[src/rtl/step_clk_pkg.sv]
// Shared definitions for the step/run clock-enable controller:
// mode encodings, FSM state type, counter width helper and parameter range check.
package step_clk_pkg;

  localparam logic MODE_STEP = 1'b0;
  localparam logic MODE_RUN  = 1'b1;

  // FSM states share the encoding of the synchronised mode input
  typedef enum logic {
    ST_STEP = MODE_STEP,
    ST_RUN  = MODE_RUN
  } clk_state_t;

  // Bits needed to hold values 0..max_val, never less than one bit
  function automatic int width_for(input int max_val);
    int w;
    w = $clog2(max_val + 1);
    return (w < 1) ? 1 : w;
  endfunction

  // Every count-type parameter of this block must be at least one
  function automatic bit param_ok(input int value);
    return (value >= 1);
  endfunction

endpackage

[src/rtl/step_clk_ctrl_debounce.sv]
// One button channel: two-flop synchroniser, stability counter,
// debounced level and one-cycle rise/fall pulses.
// rise_next is the combinational "a rise is being accepted this edge" term,
// so a neighbour can register a pulse aligned with rise.
module btn_debounce
  import step_clk_pkg::*;
#(
  parameter int STABLE_CYCLES = 16
) (
  input  logic clk,
  input  logic res,
  input  logic button,
  output logic level,
  output logic rise,
  output logic fall,
  output logic rise_next
);

  localparam int               CNT_W    = width_for(STABLE_CYCLES);
  localparam logic [CNT_W-1:0] CNT_LAST = CNT_W'(STABLE_CYCLES - 1);

  logic             sync1;
  logic             sync2;
  logic [CNT_W-1:0] cnt;
  logic             accept;

  assign accept    = (sync2 != level) && (cnt == CNT_LAST);
  assign rise_next = accept && sync2;

  // Bring the asynchronous pin into the clock domain before anything looks at it
  always_ff @(posedge clk) begin
    if (!res) begin
      sync1 <= 1'b0;
      sync2 <= 1'b0;
    end else begin
      sync1 <= button;
      sync2 <= sync1;
    end
  end

  // Accept a new level only after it has differed from the current one long enough
  always_ff @(posedge clk) begin
    if (!res) begin
      level <= 1'b0;
      cnt   <= '0;
      rise  <= 1'b0;
      fall  <= 1'b0;
    end else begin
      rise <= 1'b0;
      fall <= 1'b0;
      if (sync2 == level) begin
        cnt <= '0;
      end else if (accept) begin
        level <= sync2;
        cnt   <= '0;
        rise  <= sync2;
        fall  <= !sync2;
      end else begin
        cnt <= cnt + CNT_W'(1);
      end
    end
  end

endmodule

[src/rtl/step_clk_ctrl.sv]
// Multi-channel push-button conditioner and CPU clock-enable source.
// Channel 0 drives clk_en: one pulse per press in STEP mode, a free-running
// divider in RUN mode. Define AUTO_REPEAT_EN to add hold-to-repeat in STEP mode.
module step_clk_ctrl
  import step_clk_pkg::*;
#(
  parameter int CHANNELS      = 4,
  parameter int STABLE_CYCLES = 16,
  parameter int RUN_DIV       = 4,
  parameter int REPEAT_DELAY  = 1024,
  parameter int REPEAT_PERIOD = 256
) (
  input  logic                clk,
  input  logic                res,
  input  logic [CHANNELS-1:0] button,
  input  logic                mode,
  output logic [CHANNELS-1:0] level,
  output logic [CHANNELS-1:0] rise,
  output logic [CHANNELS-1:0] fall,
  output logic                clk_en
);

  if (!param_ok(CHANNELS))      begin : g_chk_channels $error("CHANNELS must be >= 1");      end
  if (!param_ok(STABLE_CYCLES)) begin : g_chk_stable   $error("STABLE_CYCLES must be >= 1"); end
  if (!param_ok(RUN_DIV))       begin : g_chk_div      $error("RUN_DIV must be >= 1");       end
  if (!param_ok(REPEAT_DELAY))  begin : g_chk_delay    $error("REPEAT_DELAY must be >= 1");  end
  if (!param_ok(REPEAT_PERIOD)) begin : g_chk_period   $error("REPEAT_PERIOD must be >= 1"); end

  localparam int               DIV_W    = width_for(RUN_DIV - 1);
  localparam logic [DIV_W-1:0] DIV_LAST = DIV_W'(RUN_DIV - 1);

  logic [CHANNELS-1:0] rise_next;
  logic                unused_rise_next;
  clk_state_t          state;
  logic                mode_s1;
  logic                mode_s2;
  logic [DIV_W-1:0]    div;
  logic [DIV_W-1:0]    div_next;
  logic                mode_change;
  logic                rep_fire;

  assign unused_rise_next = ^rise_next;

  for (genvar g = 0; g < CHANNELS; g++) begin : g_ch
    btn_debounce #(
      .STABLE_CYCLES(STABLE_CYCLES)
    ) u_debounce (
      .clk      (clk),
      .res      (res),
      .button   (button[g]),
      .level    (level[g]),
      .rise     (rise[g]),
      .fall     (fall[g]),
      .rise_next(rise_next[g])
    );
  end

  assign mode_change = (clk_state_t'(mode_s2) != state);
  assign div_next    = (div == DIV_LAST) ? '0 : div + DIV_W'(1);

`ifdef AUTO_REPEAT_EN
  localparam int               REP_MAX        = (REPEAT_DELAY > REPEAT_PERIOD) ? REPEAT_DELAY : REPEAT_PERIOD;
  localparam int               REP_W          = width_for(REP_MAX);
  localparam logic [REP_W-1:0] REP_DELAY_LAST = REP_W'(REPEAT_DELAY - 1);
  localparam logic [REP_W-1:0] REP_PER_LAST   = REP_W'(REPEAT_PERIOD - 1);

  logic [REP_W-1:0] rep_cnt;
  logic             rep_periodic;

  assign rep_fire = (state == ST_STEP) && !mode_change && level[0] &&
                    (rep_cnt == (rep_periodic ? REP_PER_LAST : REP_DELAY_LAST));

  // Time how long channel 0 has been held; counting starts on the rise cycle
  always_ff @(posedge clk) begin
    if (!res) begin
      rep_cnt      <= '0;
      rep_periodic <= 1'b0;
    end else if (mode_change || (state != ST_STEP) || !level[0]) begin
      rep_cnt      <= '0;
      rep_periodic <= 1'b0;
    end else if (rep_fire) begin
      rep_cnt      <= '0;
      rep_periodic <= 1'b1;
    end else begin
      rep_cnt <= rep_cnt + REP_W'(1);
    end
  end
`else
  assign rep_fire = 1'b0;
`endif

  // Mode synchroniser plus STEP/RUN state machine producing the registered clock enable
  always_ff @(posedge clk) begin
    if (!res) begin
      mode_s1 <= 1'b0;
      mode_s2 <= 1'b0;
      state   <= ST_STEP;
      div     <= '0;
      clk_en  <= 1'b0;
    end else begin
      mode_s1 <= mode;
      mode_s2 <= mode_s1;
      if (mode_change) begin
        state  <= clk_state_t'(mode_s2);
        div    <= '0;
        clk_en <= 1'b0;
      end else if (state == ST_RUN) begin
        div    <= div_next;
        clk_en <= (div_next == DIV_LAST);
      end else begin
        div    <= '0;
        clk_en <= rise_next[0] || rep_fire;
      end
    end
  end

endmodule

[config.mk]
export PLATFORM = asap7
export DESIGN_NAME = step_clk_ctrl
export DESIGN_NICKNAME = d
export VERILOG_FILES = /design/src/rtl/step_clk_pkg.sv /design/src/rtl/step_clk_ctrl_debounce.sv /design/src/rtl/step_clk_ctrl.sv
export SDC_FILE = /design/constraint.sdc
export NUM_CORES = 1
export LEC_CHECK = 0
export BUFFER_PORTS_ARGS = -buffer_cell BUFx4_ASAP7_75t_R
export CAP_MARGIN = 15
export CELL_PAD_IN_SITES_DETAIL_PLACEMENT = 1
export CELL_PAD_IN_SITES_GLOBAL_PLACEMENT = 2
export CORE_MARGIN = 1.2
export CORE_UTILIZATION = 42
export CORNER = WC
export DETAILED_ROUTE_END_ITERATION = 7
export GPL_TIMING_DRIVEN = 0
export PLACE_DENSITY = 0.93
export SYNTH_ARGS = -nofsm -noshare
export SYNTH_HDL_FRONTEND = slang
export SYNTH_HIERARCHICAL = 1
export SYNTH_MINIMUM_KEEP_SIZE = 0
export SYNTH_SLANG_ARGS = --single-unit
[constraint.sdc]
# times in ps, capacitances in fF
create_clock -name clk -period 770 [get_ports clk]
set_input_delay 115.5 -clock clk [delete_from_list [all_inputs] [get_ports clk]]
set_output_delay 115.5 -clock clk [all_outputs]
set_load 1 [all_outputs]
==> results, run 1 <==
- The run finished with clean final reports.
- The worst-case IR drop observed on VDD is 667.0 µV.
- The category of the most critical setup path is register to output pin.
- The number of vias per cell is 5.620.
- Across every metal layer, demand over resource in global routing totals 0.04766.
- The number of max-slew violations in the final report is 0.
- The critical path contains buffers and inverters numbering 2 combined.
- The first TritonRoute pass finished after 4 iterations.
- The highest achievable clock rate is 2670 MHz.
- CTS built an H-tree with a depth of 2.
- Once placement completed, the tool counted placed cells totaling 238.
- The longest clock path from root to sink contains 2 buffers.
- STA classifies the critical path startpoint as a register.
- The number of standard-cell rows in the floorplan is 27.
- Entering global routing, the biggest net connects 33 pins.
- Of the cells placed in the final design, the portion with a size suffix greater than 1 is 0.3927.
- After the first detailed-routing iteration, the DRC count stood at 7.
- Dividing the final minimum period by the clock period gives 0.4865.
- Buffers added to address setup during post-CTS repair amount to 0.
- The setup clock skew after layout is 7.290 ps.
- The layout overhead on the synthesized area is 16.73%.
- The arrival time of the worst setup path is 259 ps.
- Data on the critical path is required at its endpoint by 655 ps.
- TritonCTS created 5 clock buffers.
- The clock net in this run drives a total of 46 sinks.
- The clock period could shrink to 374.6 ps.
- The number of hold violations in the final report is 0.
- The wire length per cell is 1.449 µm.
- For this run, the post-layout net count is 198.
- The count of yosys warnings during synthesis is 36.
- The path class of the tightest hold or removal check is input port to register.
- The number of fill cells is 369.
- The cell family contributing the most delay on the critical path is flip-flops.
- The CTS tree is done.
- In the layout the commonest cells are DFFHQNx1 (46), INVx1 (27), AND3x1 (26).
- The final setup violation count is 0.
- From bottom edge to top edge, the die measures 9.968 µm.
- The root buffer cell is BUFx2.
- Total power for the finished layout comes to 83.73 µW.
- The clock-pin slew on the worst setup and hold paths is 59 ps.
- The first global-routing pass estimated 611 µm of wire.
- The post-synth net total is 172.
- The leading cell type in the layout, fill and taps excluded is DFFHQNx1.
- Across the run, the number of max-cap violations was 0.
- The final sum of negative setup slack is 0 ps.
- The overall via count from detail_route is 1377.
- The power per cell area is 2982 mW/mm².
- For this run the aggregate overflow at the end of global routing stands at 0.
- From left edge to right edge, the die measures 9.968 µm.
- The mapped netlist covers 24.06 µm².
- Summing all flip-flop and latch instances after layout gives 13.41 µm².
- In this run the standard cell core region covers 54.72 µm².
- The number of port buffers is 19.
- Once layout is complete, the cells apart from fillers number 245.
- The final wirelength is 355 µm.
- Setup repair after global routing left no endpoint under its margin.
- The insertion delay to the later sink of the worst-skew pair is 81 ps.
- The critical-path cell with the highest stage delay is DFFHQNx1.
- The worst-path maximum fanout is 4.
- In this design, the stage delay of the slowest critical-path cell is 107 ps.
- The number of hold-repair buffers added at the cts stage is 0.
- The HPWL after detailed placement is 272.3 µm.
- The analysis attributes to cell leakage a power of 379.0 nW.
- The via count of the first global-routing pass is 1532.
- The repair_antennas step left the layout with diodes totalling 0.
- The average footprint of a synthesized cell is 0.1458 µm².
- The full die area is 99.36 µm².
- The signal on the critical path passes through INVx1 -> BUFx4.
- Routability-driven placement finished with a final weighted congestion of 0.5327.
- The initial core utilization is 0.4396.
- The post-cts gate resize count is 0.
- Synthesis produced 165 cells.
- The relative slew slack is 0.7112.
- For this run, design rule violations remaining after detail routing come to 0.
- The area occupied by multi-input gates is 9.346 µm².
- The transition time at the pin with the least slew margin is 92.42 ps.
- In this run the register-to-register setup slack is 410 ps.
- The endpoint kind of the worst setup timing path is an output pin.
- The I/O pin count is 20.
- The detail route stage leaves a number of antenna-violating nets equal to 0.
## per-layer routing
layer	wire [µm]	part of all wire	vias to the layer above	GRT usage
M1	-	-	579	-
M2	124	0.35	728	0.07553
M3	197	0.55	52	0.1116
M4	18	0.051	18	0.02165
M5	15	0.042	0	0.02079
M6	0	0	0	0
M7	0	0	-	0
## worst paths after layout
kind | from | to | cells after the start
worst max-delay path | g_ch[0].u_debounce/level | level[0] | 2
worst min-delay path | button[1] | g_ch[1].u_debounce/sync1 | 2
worst max register to register | g_ch[0].u_debounce/cnt[0] | clk_en | 5
worst min register to register | g_ch[2].u_debounce/sync1 | g_ch[2].u_debounce/sync2 | 2
## final cells by class
| type | count | share of cell area |
|---|---|---|
| sequential | 46 | 0.4777 |
| multi-input combinational | 90 | 0.3328 |
| timing repair buffer | 19 | 0.06905 |
| tap | 54 | 0.05607 |
| inverter | 29 | 0.04621 |
| clock buffer | 7 | 0.01817 |
## worst reg2reg max path, delay by kind of cell, from the launching register on
| family | cells | stage delay (ps) |
|---|---|---|
| compound gates | 1 | 31 |
| flops | 1 | 113 |
| simple gates | 4 | 196 |
## stage by stage
step	util	setup WS (ps)	hold slack, ps	area (µm²)
floorplan	-	433.8	90.03	24.06
global placement	0.5039	424.9	90.72	27.57
detailed placement	0.5039	419.2	91.94	27.57
CTS	0.5132	393.0	62.22	28.08
global route	0.5132	379.6	54.84	28.08
finish	0.5132	395.4	65.13	28.08
## report_power, final
| group | leakage, nW | switching [mW] | internal (mW) |
|---|---|---|---|
| logic | 254 | 0.00144 | 0.00207 |
| clock network | 6.60 | 0.0162 | 0.00718 |
| registers | 118 | 0.000631 | 0.0559 |
## state kept, by name (all words and copies together) (netlist names)
| name | flops |
|---|---|
| mode_s2 | 1 |
| g_ch.u_debounce/sync1 | 4 |
| g_ch.u_debounce/cnt | 20 |
| g_ch.u_debounce/fall | 4 |
| g_ch.u_debounce/rise | 4 |
| g_ch.u_debounce/level | 4 |
| g_ch.u_debounce/sync2 | 4 |
| div | 2 |
| mode_s1 | 1 |
| state | 1 |
| clk_en | 1 |
(Power assumes the default switching activity.)
==> run 2, diff against run 1 <==
- CORE_UTILIZATION: 42 -> 35
- PLACE_DENSITY: 0.93 -> 0.84
- clock period: 770 -> 302 ps (I/O delays scaled with it)
==> results, run 2 (synthesis gave the netlist of run 1 again) <==
- The clock share of power is 0.322 (+0.043).
- The switching power is 47.80 µW (+160%).
- The startpoint of the tightest hold check path is button[0].
- The final total power is 228.5 µW (+170%).
- The number of port buffers is 19 (unchanged).
- The full die area is 114.3 µm² (+15%).
- The wire length on M2 came to 143 µm (+15%).
- The number of nets with antenna violations after routing came to 0 (unchanged).
- The endpoint kind of the worst setup timing path is a register.
- The library cell used most frequently in the layout, excluding fill and tap cells, is DFFHQNx1.
- The number of fill cells is 421 (+14%).
- The number of design-rule violations left by the first detailed-router iteration came to 11 (+4).
- Leaving out fill and tap cells, the most frequent cells in the layout are DFFHQNx1 (46), BUFx2 (28), INVx1 (27).
- The leakage power figure is 415.9 nW (+9.7%).
- The worst-path maximum fanout is 2 (-2).
- The final setup violation count is 1 (+1).
- Clock tree synthesis selected as its root buffer the cell BUFx2.
- The final global-route overflow total is 0 (unchanged).
- The setup clock skew after layout is 8.866 ps (+1.576 ps).
- The setup path with the least slack is of type register to register.
- The part of the power in registers was 0.630 (-0.046).
- The amount of wire on M3 after detailed routing was 155 µm (-21%).
- The final antenna diode count was 0 (unchanged).
- The layout overhead on the synthesized area is 25.27%.
- STA classifies the critical path startpoint as a register.
- The number of hold violations in the final report came to 0 (unchanged).
- The number of max-slew violations in the final report is 0 (unchanged).
- The initial core utilization is 0.3618 (-0.07781).
- The core footprint is 66.48 µm² (+22%).
- The number of standard-cell rows in the floorplan is 30 (+11%).
- The pin count of the biggest net entering global routing is 33 (unchanged).
- The post-layout net count is 220 (+11%).
- The combinational cell fraction of total power was 0.048 (+0.003).
- The final reports fail on negative setup slack.
- The I/O pin count is 20 (unchanged).
- The switching portion of total power is 0.2093 (-0.008456).
- The via count of the first global-routing pass is 1430 (-6.7%).
- The detailed-routing iteration count for the pre-antenna-repair pass is 2 (-2).
- The arrival time of the worst setup path was 380 ps (+120 ps).
- The setup slack after placement is -45.55 ps (-464.8 ps).
- The detailed-placement wirelength estimate is 226 µm (-17%).
- The relative slew slack is 0.7206 (+0.009392).
- The insertion delay to the later sink of the worst-skew pair was 81 ps (about the same).
- The number of design rule violations left after detail routing came to 0 (unchanged).
- The startpoint identified for the worst register-to-register timing path is g_ch[0].u_debounce/cnt[1].
- The number of clock buffers inserted by TritonCTS was 5 (unchanged).
- The part of the cycle the worst path needs is 1.050.
- The final instance area was 30.14 µm² (+7.3%).
- The required arrival time at the worst endpoint was 364 ps (-290 ps).
- The buffer levels on the longest clock path is 2 (unchanged).
- The highest achievable clock rate is 3152 MHz.
- The number of max-cap violations was 0 (unchanged).
- The final wirelength is 335 µm (-5.6%).
- The post-layout utilization of the core is 0.4533 (-0.05990).
- The maximum VDD drop is 1863 µV (+180%).
- The total number of H-tree levels is 2 (unchanged).
- The number of flip-flops under the largest register name is 20 (unchanged).
- The min-delay analysis places its worst path in the category input port to register.
- The wire length per cell was 1.223 µm (-16%).
- The die height is 10.69 µm (+7.2%).
- The number of sinks driven by the clock tree is 46 (unchanged).
- The hold path depth is 3 (+1).
- The worst reg-to-reg path cell count came to 5 (unchanged).
- The worst setup path startpoint is g_ch[0].u_debounce/cnt[1].
- The internal cell power is 180.2 µW (+180%).
- The global-route wire length before repair was 579 µm (-5.2%).
- Ranked by flip-flop count, first place goes to g_ch.u_debounce/cnt.
- The minimum clock period is 317.2 ps.
- The layout cell share with drive strength beyond 1 was 0.4579 (+0.06527).
- The power per cell area is 7580 mW/mm² (+150%).
- TritonCTS built the clock tree.
- The transition time at the pin with the least slew margin came to 89.42 ps (-3.006 ps).
- The area of placed instances is 27.75 µm² (+0.63%).
- The floorplan die width came to 10.69 µm (+7.2%).
- The run finished, with violations left.
- The global-route total usage across every layer is 0.03937 (-0.008284).
- The worst setup slack after layout is -15.23 ps (-410.7 ps).
- The clock-pin slew on the worst setup and hold paths is 62 ps (+2 ps).
- The overall via count from detail_route is 1431 (+3.9%).
- The number of vias per cell is 5.223 (-7.1%).
- Setup repair after global routing could not meet its margin everywhere.
- The weighted congestion at the end of routability-driven global placement is 0.5167 (-3.0%).
- The detailed-routed wire length on M4 is 23 µm (+28%).
- The minimum hold slack is 20.56 ps (-44.57 ps).
## run 2: stage by stage
stage               TNS [ps]  std cells
floorplan             -33.18        165
global placement      -44.85        244
detailed placement    -45.55        244
CTS                   -15.82        263
global route          -33.40        274
finish                -15.23        274
## run 2: what timing repair did
action	4_1_cts	5_1_grt
hold buffers	5	0
endpoints found under the setup margin	3	8
endpoints found under the hold margin	5	0
setup buffers	6	11
pin swaps	1	3
resized for setup	0	2
## run 2: final timing paths
check	to	slack (ps)
setup reg to reg	clk_en	-15
setup / recovery	clk_en	-15
hold / removal	g_ch[0].u_debounce/sync1	21
hold reg to reg	mode_s2	85
## run 2: final cells by class
type / instances / area (µm²) / share of cell area
clock buffers: 8 / 0.7582 / 0.02516
inverters: 29 / 1.298 / 0.04306
multi-input cells: 90 / 9.346 / 0.3101
flip-flops and latches: 46 / 13.41 / 0.4451
well taps: 60 / 1.750 / 0.05806
repair buffers: 41 / 3.572 / 0.1185
## run 2: power by group through the flow
stage          Combinational [mW]  Sequential (mW)  Clock [mW]
2_1_floorplan             0.00585            0.150           0
3_3_place_gp              0.00919            0.150           0
3_5_place_dp              0.00923            0.150           0
4_1_cts                    0.0103            0.144      0.0758
5_1_grt                    0.0116            0.144      0.0797
6_report                   0.0109            0.144      0.0736
## run 2: worst max-delay path, stage by stage (launching register included)
cell and delay, ps:
DFFHQNx1 92, OR4x2 82, NOR2x2 19, AND3x1 37, AND3x1 36, OA21x2 31
## run 2: per-layer routing
metal  share of wire  GRT usage
M7                 0          0
M6                 0          0
M5             0.039    0.01638
M4             0.069    0.02188
M3              0.46    0.07255
M2              0.43    0.08296
==> run 3, diff against run 2 <==
- PLACE_DENSITY: 0.84 -> default
- PLACE_DENSITY_LB_ADDON: default -> 0.3
==> results, run 3 (synthesis gave the netlist of run 1 again) <==
- The highest achievable clock rate is 3078 MHz (-2.4%).
- The full die area is 114.3 µm² (unchanged).
- The I/O pin count is 20 (unchanged).
- The final reports fail on negative setup slack.
- The number of vias per cell is 5.385 (+3.1%).
- The worst reg-to-reg path cell count is 5 (unchanged).
- The floorplan die width was 10.69 µm (unchanged).
- The detailed-routing iteration count for the pre-antenna-repair pass is 2 (unchanged).
- The part of the cycle the worst path needs is 1.076 (+0.02552).
- The maximum VDD drop is 1919 µV (+3.0%).
- Setup repair after global routing could not meet its margin everywhere.
- The insertion delay to the later sink of the worst-skew pair came to 82 ps (about the same).
- The post-layout net count is 221 (+0.45%).
- The number of max-cap violations came to 0 (unchanged).
- The via count of the first global-routing pass was 1519 (+6.2%).
- The detailed-placement wirelength estimate was 283.7 µm (+26%).
- The minimum hold slack was 19.91 ps (-0.6521 ps).
- The leading cell type in the layout, fill and taps excluded is DFFHQNx1.
- The number of max-slew violations in the final report was 0 (unchanged).
- In this run the most critical hold path is launched from mode.
- The arrival time of the worst setup path is 388 ps (+8 ps).
- The setup clock skew after layout is 8.712 ps (-0.1545 ps).
- The number of fill cells came to 407 (-3.3%).
- The number of design rule violations left after detail routing is 0 (unchanged).
- The clock-pin slew on the worst setup and hold paths was 63 ps (about the same).
- The weighted congestion at the end of routability-driven global placement came to 0.5338 (+3.3%).
- The end of the worst hold path is mode_s1.
- The root buffer cell is BUFx2.
- The global-route wire length before repair is 642 µm (+11%).
- The initial core utilization is 0.3618 (unchanged).
- The total number of H-tree levels is 2 (unchanged).
- The hold path depth was 3 (unchanged).
- The required arrival time at the worst endpoint came to 365 ps (about the same).
- The number of standard-cell rows in the floorplan is 30 (unchanged).
- Compared with the post-synthesis result, the final layout area differs by 25.58%.
- The relative slew slack is 0.7209 (about the same).
- The worst setup slack after layout is -22.93 ps (-7.708 ps).
- The CTS tree is done.
- The tightest min-delay check is of the input port to register type.
- The worst setup path is captured at a register.
- By startpoint and endpoint, the worst setup path is classified as register to register.
- The number of nets with antenna violations after routing is 0 (unchanged).
- The setup slack on the worst flop-to-flop path was -23 ps (-8 ps).
- The worst-path maximum fanout is 2 (unchanged).
- The transition time at the pin with the least slew margin was 89.32 ps (-0.09715 ps).
- The non-filler instance count after layout is 275 (+0.36%).
- The global-route total usage across every layer came to 0.04397 (+0.004593).
- The final wirelength is 396 µm (+18%).
- The minimum clock period came to 324.9 ps (+7.708 ps).
- The library cells used most frequently in the layout, excluding fill and tap cells, are DFFHQNx1 (46), INVx1 (27), AND3x1 (26), BUFx2 (26), BUFx4 (16).
- The wire length per cell is 1.440 µm (+18%).
- The endpoint of the lowest-slack register-to-register path is clk_en.
- The buffer levels on the longest clock path came to 2 (unchanged).
- The core footprint is 66.48 µm² (unchanged).
- The final sum of negative setup slack is -25.23 ps (-10.01 ps).
- The number of sinks driven by the clock tree is 46 (unchanged).
- The number of flip-flops under the largest register name is 20 (unchanged).
- The number of clock buffers inserted by TritonCTS was 5 (unchanged).
- STA classifies the critical path startpoint as a register.
- The number of design-rule violations left by the first detailed-router iteration came to 13 (+2).
- The launch instance of the worst register-to-register path is g_ch[0].u_debounce/cnt[1].
- The power per cell area is 7460 mW/mm² (-1.6%).
- The die height is 10.69 µm (unchanged).
- The pin count of the biggest net entering global routing is 33 (unchanged).
- The number of hold violations in the final report is 0 (unchanged).
- The layout cell share with drive strength beyond 1 was 0.4605 (+0.002521).
- Ranked by flip-flop count, first place goes to g_ch.u_debounce/cnt.
- The final global-route overflow total is 0 (unchanged).
- The final antenna diode count is 0 (unchanged).
- The flow ran to the end, but the final reports show violations.
- The cell total after placement is 244 (unchanged).
- The final setup violation count was 2 (+1).
- The leakage power figure is 418.4 nW (+0.60%).
- The overall via count from detail_route is 1481 (+3.5%).
- The number of port buffers came to 19 (unchanged).
## run 3: cell count changes in the layout (fill, tap and decap cells not counted), sizes merged
cell / delta
BUF: +1
## run 3: stage by stage
stage | power [mW] | utilization | area (µm²) | setup WS, ps
global route | 0.2320 | 0.4544 | 30.21 | -27.64
CTS | 0.2269 | 0.4425 | 29.42 | -19.59
global placement | 0.1592 | 0.4173 | 27.75 | -42.81
finish | 0.2254 | 0.4544 | 30.21 | -22.93
detailed placement | 0.1597 | 0.4173 | 27.75 | -50.59
floorplan | 0.1559 | - | 24.06 | -33.18
## run 3: repair_timing
action / in CTS / in global routing
setup buffers: 8 / 10
setup endpoints to repair: 4 / 9
pin swaps: 1 / 5
hold endpoints to repair: 5 / 0
resized for setup: 0 / 3
hold buffers: 5 / 0
## run 3: worst max-delay path: stages, from the launching register on
cell and delay [ps]:
DFFHQNx1 95, OR4x2 84, NOR2x2 20, AND3x1 40, AND3x1 36, OA21x2 31
## run 3: how the worst max path moves through the flow
stage,startpoint,end,slack [ps]
after floorplan,g_ch[0].u_debounce/cnt[0],clk_en,-33
after global routing,g_ch[0].u_debounce/cnt[1],clk_en,-28
after detailed placement,g_ch[0].u_debounce/cnt[0],clk_en,-51
final,g_ch[0].u_debounce/cnt[1],clk_en,-23
after global placement,g_ch[0].u_debounce/cnt[0],clk_en,-43
after CTS,g_ch[0].u_debounce/cnt[1],clk_en,-20
## run 3: final cells by class
class	count	area, µm²	share of cell area
Tap cell	60	1.750	0.05791
Inverter	29	1.298	0.04295
Clock buffer	8	0.7144	0.02365
Timing Repair Buffer	42	3.689	0.1221
Sequential cell	46	13.41	0.4440
Multi-Input combinational cell	90	9.346	0.3094
## run 3: where the power goes
part	total (mW)	internal, mW	switching, mW	leakage, nW
clock	0.0704	0.0273	0.0430	10.4
sequential	0.144	0.143	0.00128	118
combinational	0.0111	0.00634	0.00446	290
total	0.225	0.176	0.0488	418
## run 3: routing by layer
| layer | GRT usage | wire length (µm) | vias up |
|---|---|---|---|
| M7 | 0 | 0 | - |
| M6 | 0 | 0 | 0 |
| M5 | 0.01414 | 11 | 0 |
| M4 | 0.02116 | 24 | 15 |
| M3 | 0.1003 | 219 | 53 |
| M2 | 0.07642 | 141 | 787 |
| M1 | - | - | 626 |
